### config.mk
export PLATFORM = asap7
export DESIGN_NAME = pwd_verify_seq
export DESIGN_NICKNAME = d
export VERILOG_FILES = /design/src/rtl/pwd_verify_seq.sv
export SDC_FILE = /design/constraint.sdc
export NUM_CORES = 1
export LEC_CHECK = 0
export ABC_CLOCK_PERIOD_IN_PS = 170
export BUFFER_PORTS_ARGS = -buffer_cell BUFx2_ASAP7_75t_R
export CORE_UTILIZATION = 45
export CORNER = BC
export CTS_BUF_LIST = BUFx4_ASAP7_75t_R
export DETAILED_ROUTE_END_ITERATION = 16
export GPL_ROUTABILITY_DRIVEN = 0
export PLACE_DENSITY = 0.76
export SLEW_MARGIN = 10
export SYNTH_ARGS = -nofsm -noshare
export SYNTH_HDL_FRONTEND = slang
export SYNTH_SLANG_ARGS = --single-unit
### constraint.sdc
# times in ps, capacitances in fF
create_clock -name clk -period 170 [get_ports clk]
set_input_delay 8.5 -clock clk [delete_from_list [all_inputs] [get_ports clk]]
set_output_delay 8.5 -clock clk [all_outputs]
set_load 5 [all_outputs]
### src/rtl/pwd_verify_seq.sv
// rtl/pwd_verify_seq.sv - constant-time serial code compare with failure counting and timed lockout
// Optional master-code path (accepted during lockout, clears it on match) enabled by MASTER_CODE_EN.
module pwd_verify_seq #(
  parameter int NUM_DIGITS     = 6,
  parameter int DIGIT_W        = 4,
  parameter int MAX_TRIES      = 3,
  parameter int LOCKOUT_CYCLES = 1000
) (
  input  logic                                clk,
  input  logic                                rst,
  input  logic                                start,
  input  logic [NUM_DIGITS*DIGIT_W-1:0]       code_in,
  input  logic [NUM_DIGITS*DIGIT_W-1:0]       code_ref,
`ifdef MASTER_CODE_EN
  input  logic [NUM_DIGITS*DIGIT_W-1:0]       master_code,
`endif
  output logic                                busy,
  output logic                                done,
  output logic                                match,
  output logic                                reject,
  output logic                                alarm,
  output logic [$clog2(MAX_TRIES+1)-1:0]      fail_cnt
);

  localparam int CW = NUM_DIGITS * DIGIT_W;
  localparam int FW = $clog2(MAX_TRIES + 1);
  localparam int IW = (NUM_DIGITS > 1) ? $clog2(NUM_DIGITS) : 1;
  localparam int LW = $clog2(LOCKOUT_CYCLES + 1);
`ifdef MASTER_CODE_EN
  localparam bit MASTER_EN = 1'b1;
`else
  localparam bit MASTER_EN = 1'b0;
`endif

  typedef enum logic [1:0] {IDLE, CMP, RESULT, LOCK} state_t;

  state_t          state_q, state_d;
  logic [CW-1:0]   in_q, in_d, ref_q, ref_d;
  logic            mis_q, mis_d;
  logic [IW-1:0]   idx_q, idx_d;
  logic [LW-1:0]   lock_q, lock_d;
  logic [FW-1:0]   fail_q, fail_d;
  logic            match_q, match_d;
  logic            done_q, done_d;
  logic            reject_q, reject_d;
  logic            alarm_q, alarm_d;
  logic            relock_q, relock_d;
`ifdef MASTER_CODE_EN
  logic [CW-1:0]   mst_q, mst_d;
  logic            mmis_q, mmis_d;
`endif

  logic take;
  logic code_ok;
  logic master_ok;

  always_comb begin
    state_d  = state_q;
    in_d     = in_q;
    ref_d    = ref_q;
    mis_d    = mis_q;
    idx_d    = idx_q;
    lock_d   = lock_q;
    fail_d   = fail_q;
    match_d  = match_q;
    done_d   = 1'b0;
    alarm_d  = alarm_q;
    relock_d = relock_q;
`ifdef MASTER_CODE_EN
    mst_d     = mst_q;
    mmis_d    = mmis_q;
    code_ok   = ~mis_q | ~mmis_q;
    master_ok = ~mmis_q;
`else
    code_ok   = ~mis_q;
    master_ok = 1'b0;
`endif

    take     = start && (state_q == IDLE || (MASTER_EN && state_q == LOCK));
    reject_d = start && !take;

    case (state_q)
      IDLE: ;
      CMP: begin
        // Low digit is always the current one; snapshots shift down each cycle.
        mis_d = mis_q | (in_q[DIGIT_W-1:0] != ref_q[DIGIT_W-1:0]);
        in_d  = in_q >> DIGIT_W;
        ref_d = ref_q >> DIGIT_W;
`ifdef MASTER_CODE_EN
        mmis_d = mmis_q | (in_q[DIGIT_W-1:0] != mst_q[DIGIT_W-1:0]);
        mst_d  = mst_q >> DIGIT_W;
`endif
        idx_d = idx_q + 1'b1;
        if (idx_q == IW'(NUM_DIGITS - 1)) state_d = RESULT;
      end
      RESULT: begin
        done_d  = 1'b1;
        match_d = code_ok;
        state_d = IDLE;
        if (relock_q && master_ok) begin
          fail_d  = '0;
          alarm_d = 1'b0;
        end else if (relock_q) begin
          lock_d  = LW'(LOCKOUT_CYCLES);
          state_d = LOCK;
        end else if (code_ok) begin
          fail_d = '0;
        end else if (int'(fail_q) + 1 < MAX_TRIES) begin
          fail_d = fail_q + 1'b1;
        end else begin
          fail_d  = FW'(MAX_TRIES);
          lock_d  = LW'(LOCKOUT_CYCLES);
          alarm_d = 1'b1;
          state_d = LOCK;
        end
      end
      LOCK: begin
        if (lock_q <= LW'(1)) begin
          lock_d  = '0;
          fail_d  = '0;
          alarm_d = 1'b0;
          state_d = IDLE;
        end else begin
          lock_d = lock_q - 1'b1;
        end
      end
      default: state_d = IDLE;
    endcase

    // A start on the final lockout cycle is treated as an ordinary attempt.
    if (take) begin
      in_d     = code_in;
      ref_d    = code_ref;
      mis_d    = 1'b0;
      idx_d    = '0;
      relock_d = (state_q == LOCK) && (lock_q > LW'(1));
      state_d  = CMP;
`ifdef MASTER_CODE_EN
      mst_d  = master_code;
      mmis_d = 1'b0;
`endif
    end
  end

  always_ff @(posedge clk or posedge rst) begin
    if (rst) begin
      state_q  <= IDLE;
      in_q     <= '0;
      ref_q    <= '0;
      mis_q    <= 1'b0;
      idx_q    <= '0;
      lock_q   <= '0;
      fail_q   <= '0;
      match_q  <= 1'b0;
      done_q   <= 1'b0;
      reject_q <= 1'b0;
      alarm_q  <= 1'b0;
      relock_q <= 1'b0;
`ifdef MASTER_CODE_EN
      mst_q    <= '0;
      mmis_q   <= 1'b0;
`endif
    end else begin
      state_q  <= state_d;
      in_q     <= in_d;
      ref_q    <= ref_d;
      mis_q    <= mis_d;
      idx_q    <= idx_d;
      lock_q   <= lock_d;
      fail_q   <= fail_d;
      match_q  <= match_d;
      done_q   <= done_d;
      reject_q <= reject_d;
      alarm_q  <= alarm_d;
      relock_q <= relock_d;
`ifdef MASTER_CODE_EN
      mst_q    <= mst_d;
      mmis_q   <= mmis_d;
`endif
    end
  end

  assign busy     = (state_q != IDLE);
  assign done     = done_q;
  assign match    = match_q;
  assign reject   = reject_q;
  assign alarm    = alarm_q;
  assign fail_cnt = fail_q;

endmodule

==> results.json, run 1 <==
{
  "p_clk_share_pct": 45.3,
  "seqPwrFrac_pct": 41.7,
  "max-vdd-ir-drop_v": 0.00531,
  "routed_wl_mm": 1.16,
  "area_delta_synth_final_pct": 38.9,
  "hold_path_class": "primary input to asynchronous set/reset pin",
  "clock_latency_ps": 48,
  "synth-xor-area-share_pct": 1.57,
  "drcViolationCount": 0,
  "seq_area_frac_synth_pct": 52.7,
  "yosys-top-cells-count": "DFFASRHQNx1, INVx1, AO21x1",
  "cts_tree": "built",
  "cts-root-buf": "BUFx4",
  "skew_ps": 3.31,
  "synth_ff_type": "DFFASRHQNx1",
  "p_int_uw": 585,
  "yosysMostFrequentCell": "DFFASRHQNx1",
  "port_buffers": 57,
  "viasPerCell": 6.44,
  "antenna_cells": 0,
  "cp_max_fo": 12,
  "start_kind": "flop",
  "synth-compound-area-share_pct": 26.1,
  "ant_nets": 0,
  "finalMaxSlewViolations": 0,
  "fin_hold_ws_ps": 1.38,
  "worst_slew_pin_slew_ps": 59.3,
  "fp.dieH_um": 12.6,
  "dieArea_um2": 160,
  "cts.path.max_buffers": 2,
  "core_area_um2": 111,
  "yosysUniqueCellTypes": 31,
  "synth-warning-count": 1,
  "status": "complete, no violations",
  "num_rows": 39,
  "drtPass1Iterations": 4,
  "critical_path_required_ps": 204,
  "period_share_pct": 98.6,
  "yosys.area.top_type": "DFFASRHQNx1",
  "final-hold-violation-count": 0,
  "p_comb_share_pct": 13.0,
  "wl_per_cell_um": 1.69,
  "h-tree-depth": 3,
  "synthSimpleGateAreaFrac_pct": 9.63,
  "first_global_vias": 4149,
  "initial_core_util_pct": 45.8,
  "cp_data_arrival_time_ps": 202,
  "syn_area_um2": 51.0,
  "power_density_mw_per_mm2": 12500,
  "grt_pass1_wl_mm": 1.89,
  "startpoint": "state_q[1]$_DFFE_PP0P_",
  "fmax_ghz": 5.97,
  "finalCoreUtilization_pct": 63.6,
  "critPathKind": "flop to flop",
  "drive_gt1_share_pct": 40.5,
  "setup_viol": 0,
  "switching_share_pct": 33.9,
  "cap_violations": 0,
  "die_w_um": 12.6,
  "grtUsageTotal_pct": 9.00,
  "clkSlewWorstSetupHoldPaths_ps": 19,
  "hpwl_um": 764,
  "synth-seq-cells": 71,
  "synth-async-reset-ratio_pct": 100,
  "synth_adder_area_share_pct": 0,
  "setup.worst_path.end_class": "flop",
  "drt_iter0_drc": 117,
  "yosysTopAreaCellShare_pct": 52.7,
  "num-nets-final": 651,
  "p_sw_uw": 300,
  "avgSynthCellArea_um2": 0.147,
  "vias": 4401,
  "grt_setup_unrepaired": "yes",
  "overflow": 0,
  "pin_count": 58,
  "cts_sinks": 71,
  "synth_cells": 348,
  "min_period_ps": 168,
  "numCtsBuffers": 9,
  "relSlewSlack_pct": 81.5,
  "ys_top_cells_by_area": "DFFASRHQNx1, AO21x1, AO32x1",
  "synth_comb_area_leader": "compound AO/OA/AOI/OAI gates",
  "grt_max_degree": 40,
  "worstReg2RegStart": "state_q[1]$_DFFE_PP0P_",
  "p_leak_uw": 0.0393
}
-- power by group through the flow --
stage	sequential, uW	clock [uW]	combinational, uW
after global routing	369	425	120
final	370	401	115
after CTS	370	403	112
after detailed placement	381	0	58.2
after global placement	381	0	58.2
after floorplan	382	0	26.3
-- flip-flops by register name, summed over array words and instances (netlist names) --
name and flops:
lock_q 10, match 1, in_q 24, fail_cnt 2, mis_q 1, relock_q 1, alarm 1, ref_q 24
idx_q 3, reject 1, state_q 2, done 1
-- cell families after synthesis --
| family | after synthesis |
|---|---|
| DFF | 71 |
| other | 1 |
| AOI/OAI and AO/OA | 127 |
| and+or+nand+nor | 53 |
| xor gates and xnor gates | 5 |
| buffers and inverters | 91 |
-- layout make-up --
cell class / count / area (um^2)
Timing Repair Buffer: 195 / 15.0
Tie cell: 71 / 3.11
Clock buffer: 9 / 0.919
Inverter: 67 / 2.97
Tap cell: 78 / 2.27
Sequential cell: 71 / 26.9
Multi-Input combinational cell: 185 / 19.1
Clock inverter: 7 / 0.583
Fill cell: 534 / 40.6
-- layout by cell type (no fill, tap or decap), types with 2 or more instances in the layout --
cell,count
XOR2x2,4
BUFx4,9
OA21x2,11
INVx2,4
NAND2x1,8
AO21x1,57
AND4x1,6
OA211x2,3
AND2x2,6
INVx1,64
INVx5,2
BUFx2,167
BUFx6f,6
DFFASRHQNx1,71
OR4x1,4
AND3x1,18
INVx3,2
AO32x1,42
INVx4,2
OR3x1,3
TIEHIx1,71
OAI21x1,5
OAI22x1,3
BUFx3,21
NOR2x1,4
-- timing repair --
| item | 4_1_cts | 5_1_grt |
|---|---|---|
| setup buffers | 3 | 3 |
| gates cloned | 1 | 0 |
| endpoints found under the hold margin | 63 | 1 |
| gates resized for setup | 0 | 3 |
| hold buffers | 109 | 1 |
| endpoints found under the setup margin | 1 | 4 |
-- through the flow --
stage	total power (uW)	setup WS (ps)	TNS [ps]	cells	instance area, um^2
after floorplan	408	7.03	0	418	54.1
after global placement	439	6.20	0	550	60.6
after detailed placement	439	3.40	0	550	60.6
after CTS	884	1.42	0	679	70.4
after global routing	915	-0.280	-0.511	683	70.9
final	885	2.42	0	683	70.9
-- path summary, 6_finish.rpt --
| kind | to | slack, ps | depth (start not counted) |
|---|---|---|---|
| min in group clk | in_q[11]$_DFFE_PP0P_ | 7 | 5 |
| worst min-delay path | ref_q[2]$_DFFE_PP0P_ | 1 | 5 |
| worst min register to register | lock_q[7]$_DFFE_PP0P_ | 43 | 1 |
| worst max-delay path | ref_q[20]$_DFFE_PP0P_ | 2 | 5 |
| worst max register to register | ref_q[20]$_DFFE_PP0P_ | 2 | 5 |
| max in group asynchronous | in_q[0]$_DFFE_PP0P_ | 146 | 5 |
-- layer usage --
| layer | global-route usage, % | vias to the layer above | wire, um |
|---|---|---|---|
| M1 | - | 1654 | - |
| M2 | 20.1 | 2351 | 384 |
| M3 | 18.4 | 342 | 598 |
| M4 | 2.18 | 54 | 122 |
| M5 | 3.65 | 0 | 50 |
| M6 | 0 | 0 | 0 |
| M7 | 0 | - | 0 |
-- worst max-delay path: stages (launching register included) --
cell,delay (ps)
DFFASRHQNx1,58
BUFx6f,22
NAND2x2,11
OR2x2,28
AND3x1,21
AO21x1,12
Power figures use the tool's default switching activity.
==> run 2: changes to the inputs <==
- ABC_AREA: default -> 1
- CAP_MARGIN: default -> 25
==> run 2 against run 1 <==
Global-route usage barely moved. Via count increased by 2.5%. Fmax fell by 0.32%. Wire length increased by 7.5%. Count of clock-buffer cells in the layout unchanged. First-iteration DRC count shrank 6.8%. Largest power group is now combinational logic. Highest routed layer unchanged.
==> results.json, run 2 <==
{
  "cap_violations": 0,
  "ys_top_cells_by_area": "DFFASRHQNx1, AO221x1, NOR2x1",
  "cts_tree": "built",
  "cp_data_arrival_time_ps": 211,
  "grt_pass1_wl_mm": 1.93,
  "worst_slew_pin_slew_ps": 52.0,
  "setup.worst_path.end_class": "flop",
  "overflow": 0,
  "cts-root-buf": "BUFx4",
  "drtPass1Iterations": 4,
  "dieArea_um2": 166,
  "final-hold-violation-count": 0,
  "grt_max_degree": 30,
  "hold_path_class": "primary input to flop",
  "initial_core_util_pct": 45.5,
  "clock_latency_ps": 47,
  "num_rows": 40,
  "critical_path_required_ps": 213,
  "core_area_um2": 117,
  "path_cells": "BUFx3 -> BUFx3 -> NAND2x2 -> BUFx12f -> NOR2x1 -> AO221x1",
  "antenna_cells": 0,
  "yosys-top-cells-count": "DFFASRHQNx1, INVx1, NOR2x1",
  "ant_nets": 0,
  "critPathTopFamily": "buffers and inverters",
  "fillers": 504,
  "viasPerCell": 6.14,
  "synth_ff_type": "DFFASRHQNx1",
  "seq_area_frac_synth_pct": 50.5,
  "numCtsBuffers": 9,
  "fp.dieH_um": 12.9,
  "grtUsageTotal_pct": 8.97,
  "power.total_uw": 3440,
  "fin_hold_ws_ps": 3.64,
  "syn_area_um2": 53.3,
  "pin_count": 58,
  "area_delta_synth_final_pct": 44.5,
  "period_share_pct": 98.9,
  "die_w_um": 12.9,
  "final_common_cell": "BUFx2",
  "num-nets-final": 700,
  "top_regs": "in_q x24, ref_q x24, lock_q x10",
  "setup_viol": 0,
  "cp_slowest_cell": "DFFASRHQNx1",
  "drive_gt1_share_pct": 44.0,
  "max-vdd-ir-drop_v": 0.0195,
  "cts.path.max_buffers": 2,
  "yosys.area.top_type": "DFFASRHQNx1",
  "skew_ps": 3.03,
  "status": "complete, no violations",
  "hpwl_um": 717,
  "crit_top_cell": "BUFx3",
  "wl_per_cell_um": 1.69,
  "clkSlewWorstSetupHoldPaths_ps": 18,
  "critPathKind": "flop to flop",
  "h-tree-depth": 3,
  "synth-warning-count": 1,
  "layout_common_cells": "BUFx2, DFFASRHQNx1, TIEHIx1",
  "finalMaxSlewViolations": 0,
  "synth_cells": 351,
  "yosysUniqueCellTypes": 31,
  "port_buffers": 57,
  "cp.buffers_inverters": 3,
  "yosysMostFrequentCell": "DFFASRHQNx1",
  "drcViolationCount": 0,
  "routed_wl_mm": 1.24,
  "cts_sinks": 71,
  "synth-async-reset-ratio_pct": 100,
  "power_density_mw_per_mm2": 44700,
  "tns_ps": 0,
  "vias": 4510,
  "cp_max_fo": 19,
  "relSlewSlack_pct": 83.8,
  "slowest_delay_ps": 46,
  "drt_iter0_drc": 109,
  "min_period_ps": 168,
  "avgSynthCellArea_um2": 0.152,
  "first_global_vias": 4232,
  "yosysTopAreaCellShare_pct": 50.5,
  "fmax_ghz": 5.95,
  "grt_setup_unrepaired": "yes",
  "synth-seq-cells": 71,
  "p_leak_uw": 0.0345,
  "start_kind": "flop"
}
## run 2: what timing repair did
item / in CTS / in global routing
setup endpoints to repair: 2 / 42
pin swaps: 0 / 5
setup buffers: 2 / 2
resized for setup: 1 / 12
hold buffers: 118 / 30
endpoints found under the hold margin: 64 / 30
## run 2: cell type report
type                    instances  area [um^2]  area share (%)
inverters                      75         3.48            4.52
tie cells                      71         3.11            4.03
flip-flops and latches         71         26.9            34.9
multi-input cells             185         21.4            27.8
clock buffers                   9        0.919            1.19
repair buffers                236         18.3            23.7
clock inverters                 7        0.554           0.719
well taps                      80         2.33            3.03
## run 2: worst min-delay path, cell delays in order
cell	delay, ps
BUFx2	11
BUFx2	22
INVx2	11
NOR2x1	9
## run 2: worst paths after layout
check | from | slack [ps] | endpoint | cells past startpoint
worst min register to register | alarm$_DFFE_PP0P_ | 39 | alarm$_DFFE_PP0P_ | 1
worst max register to register | state_q[1]$_DFFE_PP0P_ | 2 | ref_q[18]$_DFFE_PP0P_ | 6
max in group asynchronous | rst | 139 | in_q[8]$_DFFE_PP0P_ | 5
worst max-delay path | state_q[1]$_DFFE_PP0P_ | 2 | ref_q[18]$_DFFE_PP0P_ | 6
min in group asynchronous | rst | 7 | state_q[1]$_DFFE_PP0P_ | 5
worst min-delay path | start | 4 | reject$_DFF_PP0_ | 4
## run 2: logic make-up after synthesis
group	after synthesis	synth area share, %
buf+inv	94	9.68
simple gates	91	16.6
other cells	1	0.0821
flops	71	50.5
compound gates	85	20.5
xor+xnor	9	2.71
## run 2: routing by layer
| metal | up-vias | wire (um) | GRT usage [%] |
|---|---|---|---|
| M5 | 0 | 50 | 3.22 |
| M1 | 1689 | - | - |
| M2 | 2427 | 399 | 18.9 |
| M3 | 348 | 666 | 19.2 |
| M6 | 0 | 0 | 0 |
| M7 | - | 0 | 0 |
| M4 | 46 | 127 | 2.49 |
## run 2: power by group
part           switching [uW]  internal (uW)  total, uW  leakage (uW)
Combinational             932            871       1800        0.0255
Clock                     246            149        396       0.00108
Sequential                234           1010       1240       0.00795
Total                    1410           2030       3440        0.0345
## run 2: through the flow
stage / util [%] / std cells / setup slack (ps) / area, um^2
3_5_place_dp: 54.6 / 567 / 1.44 / 64.0
3_3_place_gp: 54.6 / 567 / 6.89 / 64.0
2_1_floorplan: - / 421 / 3.20 / 56.4
6_report: 65.7 / 734 / 1.89 / 77.0
5_1_grt: 65.7 / 734 / -1.63 / 77.0
4_1_cts: 63.3 / 702 / 3.57 / 74.2
==> run 3: changes to the inputs <==
--- a/config.mk
+++ b/config.mk
@@ -8,5 +8,5 @@
 export ABC_AREA = 1
 export ABC_CLOCK_PERIOD_IN_PS = 170
-export BUFFER_PORTS_ARGS = -buffer_cell BUFx2_ASAP7_75t_R
+export BUFFER_PORTS_ARGS = -buffer_cell BUFx4_ASAP7_75t_R
 export CAP_MARGIN = 25
 export CORE_UTILIZATION = 45
==> constraint.sdc (replaced) <==
# times in ps, capacitances in fF
create_clock -name clk -period 170 [get_ports clk]
set_input_delay 8.5 -clock clk [delete_from_list [all_inputs] [get_ports clk]]
set_output_delay 8.5 -clock clk [all_outputs]
set_load 0.5 [all_outputs]
==> run 3 against run 2 <==
Global-route usage fell by 0.26 points. Critical path type unchanged. Final cell count fell by 5.4%. Clock power fell by 3%. Critical endpoint is now ref_q[3]$_DFFE_PP0P_. Critical path depth did not move. Combinational power fell by 4%. First-iteration DRC count fell by 11%. Via count fell by 7.0%. Sequential power barely moved. Count of clock-buffer cells in the layout rose by 2. Utilization fell by 1.6 points.
==> results.json, run 3 (synthesized netlist as in run 2, its figures left out) <==
{
  "drt_iter0_drc": 97,
  "layout_common_cells": "BUFx2, DFFASRHQNx1, TIEHIx1",
  "top_regs": "in_q x24, ref_q x24, lock_q x10",
  "period_share_pct": 97.2,
  "clock_latency_ps": 46,
  "drive_gt1_share_pct": 39.6,
  "setup_viol": 0,
  "overflow": 0,
  "num-nets-final": 661,
  "finalMaxSlewViolations": 0,
  "p_comb_share_pct": 51.8,
  "wl_per_cell_um": 1.64,
  "routed_wl_mm": 1.14,
  "cp_data_arrival_time_ps": 206,
  "pin_count": 58,
  "critical_path_required_ps": 211,
  "start_kind": "flop",
  "num_rows": 40,
  "clkSlewWorstSetupHoldPaths_ps": 17,
  "vias": 4195,
  "wl_m2_um": 392,
  "fmax_ghz": 6.05,
  "fp.dieH_um": 12.9,
  "numCtsBuffers": 9,
  "viasPerCell": 6.04,
  "r2r_setup_slack_ps": 5,
  "port_buffers": 57,
  "final_common_cell": "BUFx2",
  "switching_share_pct": 38.9,
  "first_global_vias": 4094,
  "p_leak_uw": 0.0340,
  "cts-root-buf": "BUFx4",
  "final-hold-violation-count": 0,
  "status": "complete, no violations",
  "hold_path_class": "primary input to asynchronous set/reset pin",
  "h-tree-depth": 3,
  "drtPass1Iterations": 4,
  "wl_m4_um": 86,
  "ant_nets": 0,
  "seqPwrFrac_pct": 36.8,
  "cts_sinks": 71,
  "antenna_cells": 0,
  "p_clk_share_pct": 11.5,
  "grt_max_degree": 42,
  "core_area_um2": 117,
  "power_density_mw_per_mm2": 44500,
  "setup.worst_path.end_class": "flop",
  "critPathKind": "flop to flop",
  "hpwl_um": 720,
  "finalCoreUtilization_pct": 64.1,
  "drcViolationCount": 0,
  "grt_setup_unrepaired": "no",
  "cap_violations": 0,
  "grt_pass1_wl_mm": 1.88,
  "wl_m3_um": 620,
  "max-vdd-ir-drop_v": 0.0175,
  "tns_ps": 0,
  "worst_slew_pin_slew_ps": 60.8,
  "die_w_um": 12.9,
  "p_sw_uw": 1300,
  "dieArea_um2": 166,
  "cts.path.max_buffers": 2,
  "skew_ps": 2.88,
  "area_delta_synth_final_pct": 41.1,
  "min_period_ps": 165,
  "fillers": 554,
  "p_int_uw": 2050,
  "initial_core_util_pct": 45.5,
  "cts_tree": "built",
  "grtUsageTotal_pct": 8.70,
  "cp_max_fo": 28,
  "relSlewSlack_pct": 81.0
}
[run 3: cell count changes in the layout (fill, tap and decap cells not counted), sizes merged]
| cell | before | now |
|---|---|---|
| BUF | 245 | 208 |
| INV | 82 | 79 |
[run 3: metal layers]
metal	vias up	part of all wire [%]	track usage, %
M1	1610	-	-
M2	2299	35	18.2
M7	-	0	0
M5	0	3.2	2.70
M3	237	55	19.0
M4	49	7.6	2.37
M6	0	0	0
[run 3: final cells by class]
cell class                      count  area (um^2)  share of cell area [%]
Clock inverter                      4        0.277                   0.368
Clock buffer                       11         1.12                    1.49
Timing Repair Buffer              197         16.8                    22.3
Tie cell                           71         3.11                    4.13
Inverter                           75         3.46                    4.60
Tap cell                           80         2.33                    3.10
Multi-Input combinational cell    185         21.2                    28.2
Sequential cell                    71         26.9                    35.8
[run 3: power groups by stage]
stage / clock network (uW) / logic [uW] / registers, uW
detailed placement: 0 / 1600 / 1250
global route: 406 / 1810 / 1250
finish: 384 / 1730 / 1230
global placement: 0 / 1580 / 1240
floorplan: 0 / 1310 / 1230
CTS: 385 / 1700 / 1230
[run 3: repair_timing]
action	CTS	global route
setup buffers	1	1
hold endpoints to repair	63	0
gates resized for setup	0	1
pin swaps	0	0
setup endpoints to repair	1	6
gates cloned	0	1
hold buffers	107	0
[run 3: worst paths after layout]
check / start / end / cells after the start
hold / removal: rst / ref_q[2]$_DFFE_PP0P_ / 4
hold reg to reg: alarm$_DFFE_PP0P_ / alarm$_DFFE_PP0P_ / 1
setup reg to reg: state_q[1]$_DFFE_PP0P_ / ref_q[3]$_DFFE_PP0P_ / 6
setup / recovery: state_q[1]$_DFFE_PP0P_ / ref_q[3]$_DFFE_PP0P_ / 6
max in group asynchronous: rst / state_q[1]$_DFFE_PP0P_ / 5
min in group clk: code_ref[13] / ref_q[13]$_DFFE_PP0P_ / 4
[run 3: stage by stage]
step           instances  hold slack (ps)  area, um^2  worst slack (ps)  total power, uW
2_1_floorplan        421             13.1        56.4              3.20             2540
3_3_place_gp         569             25.6        65.7              6.69             2820
3_5_place_dp         569             25.2        65.7              2.43             2850
4_1_cts              692           0.0414        75.0              3.57             3320
5_1_grt              694           0.0648        75.2             0.545             3470
6_report             694            0.933        75.2              4.82             3350
[run 3: critical path, cell delays in order (launching register included)]
cell and delay [ps]:
DFFASRHQNx1 44, BUFx3 20, AND2x4 19, NAND2x2 9
INVx2 8, BUFx6f 17, AO221x1 30
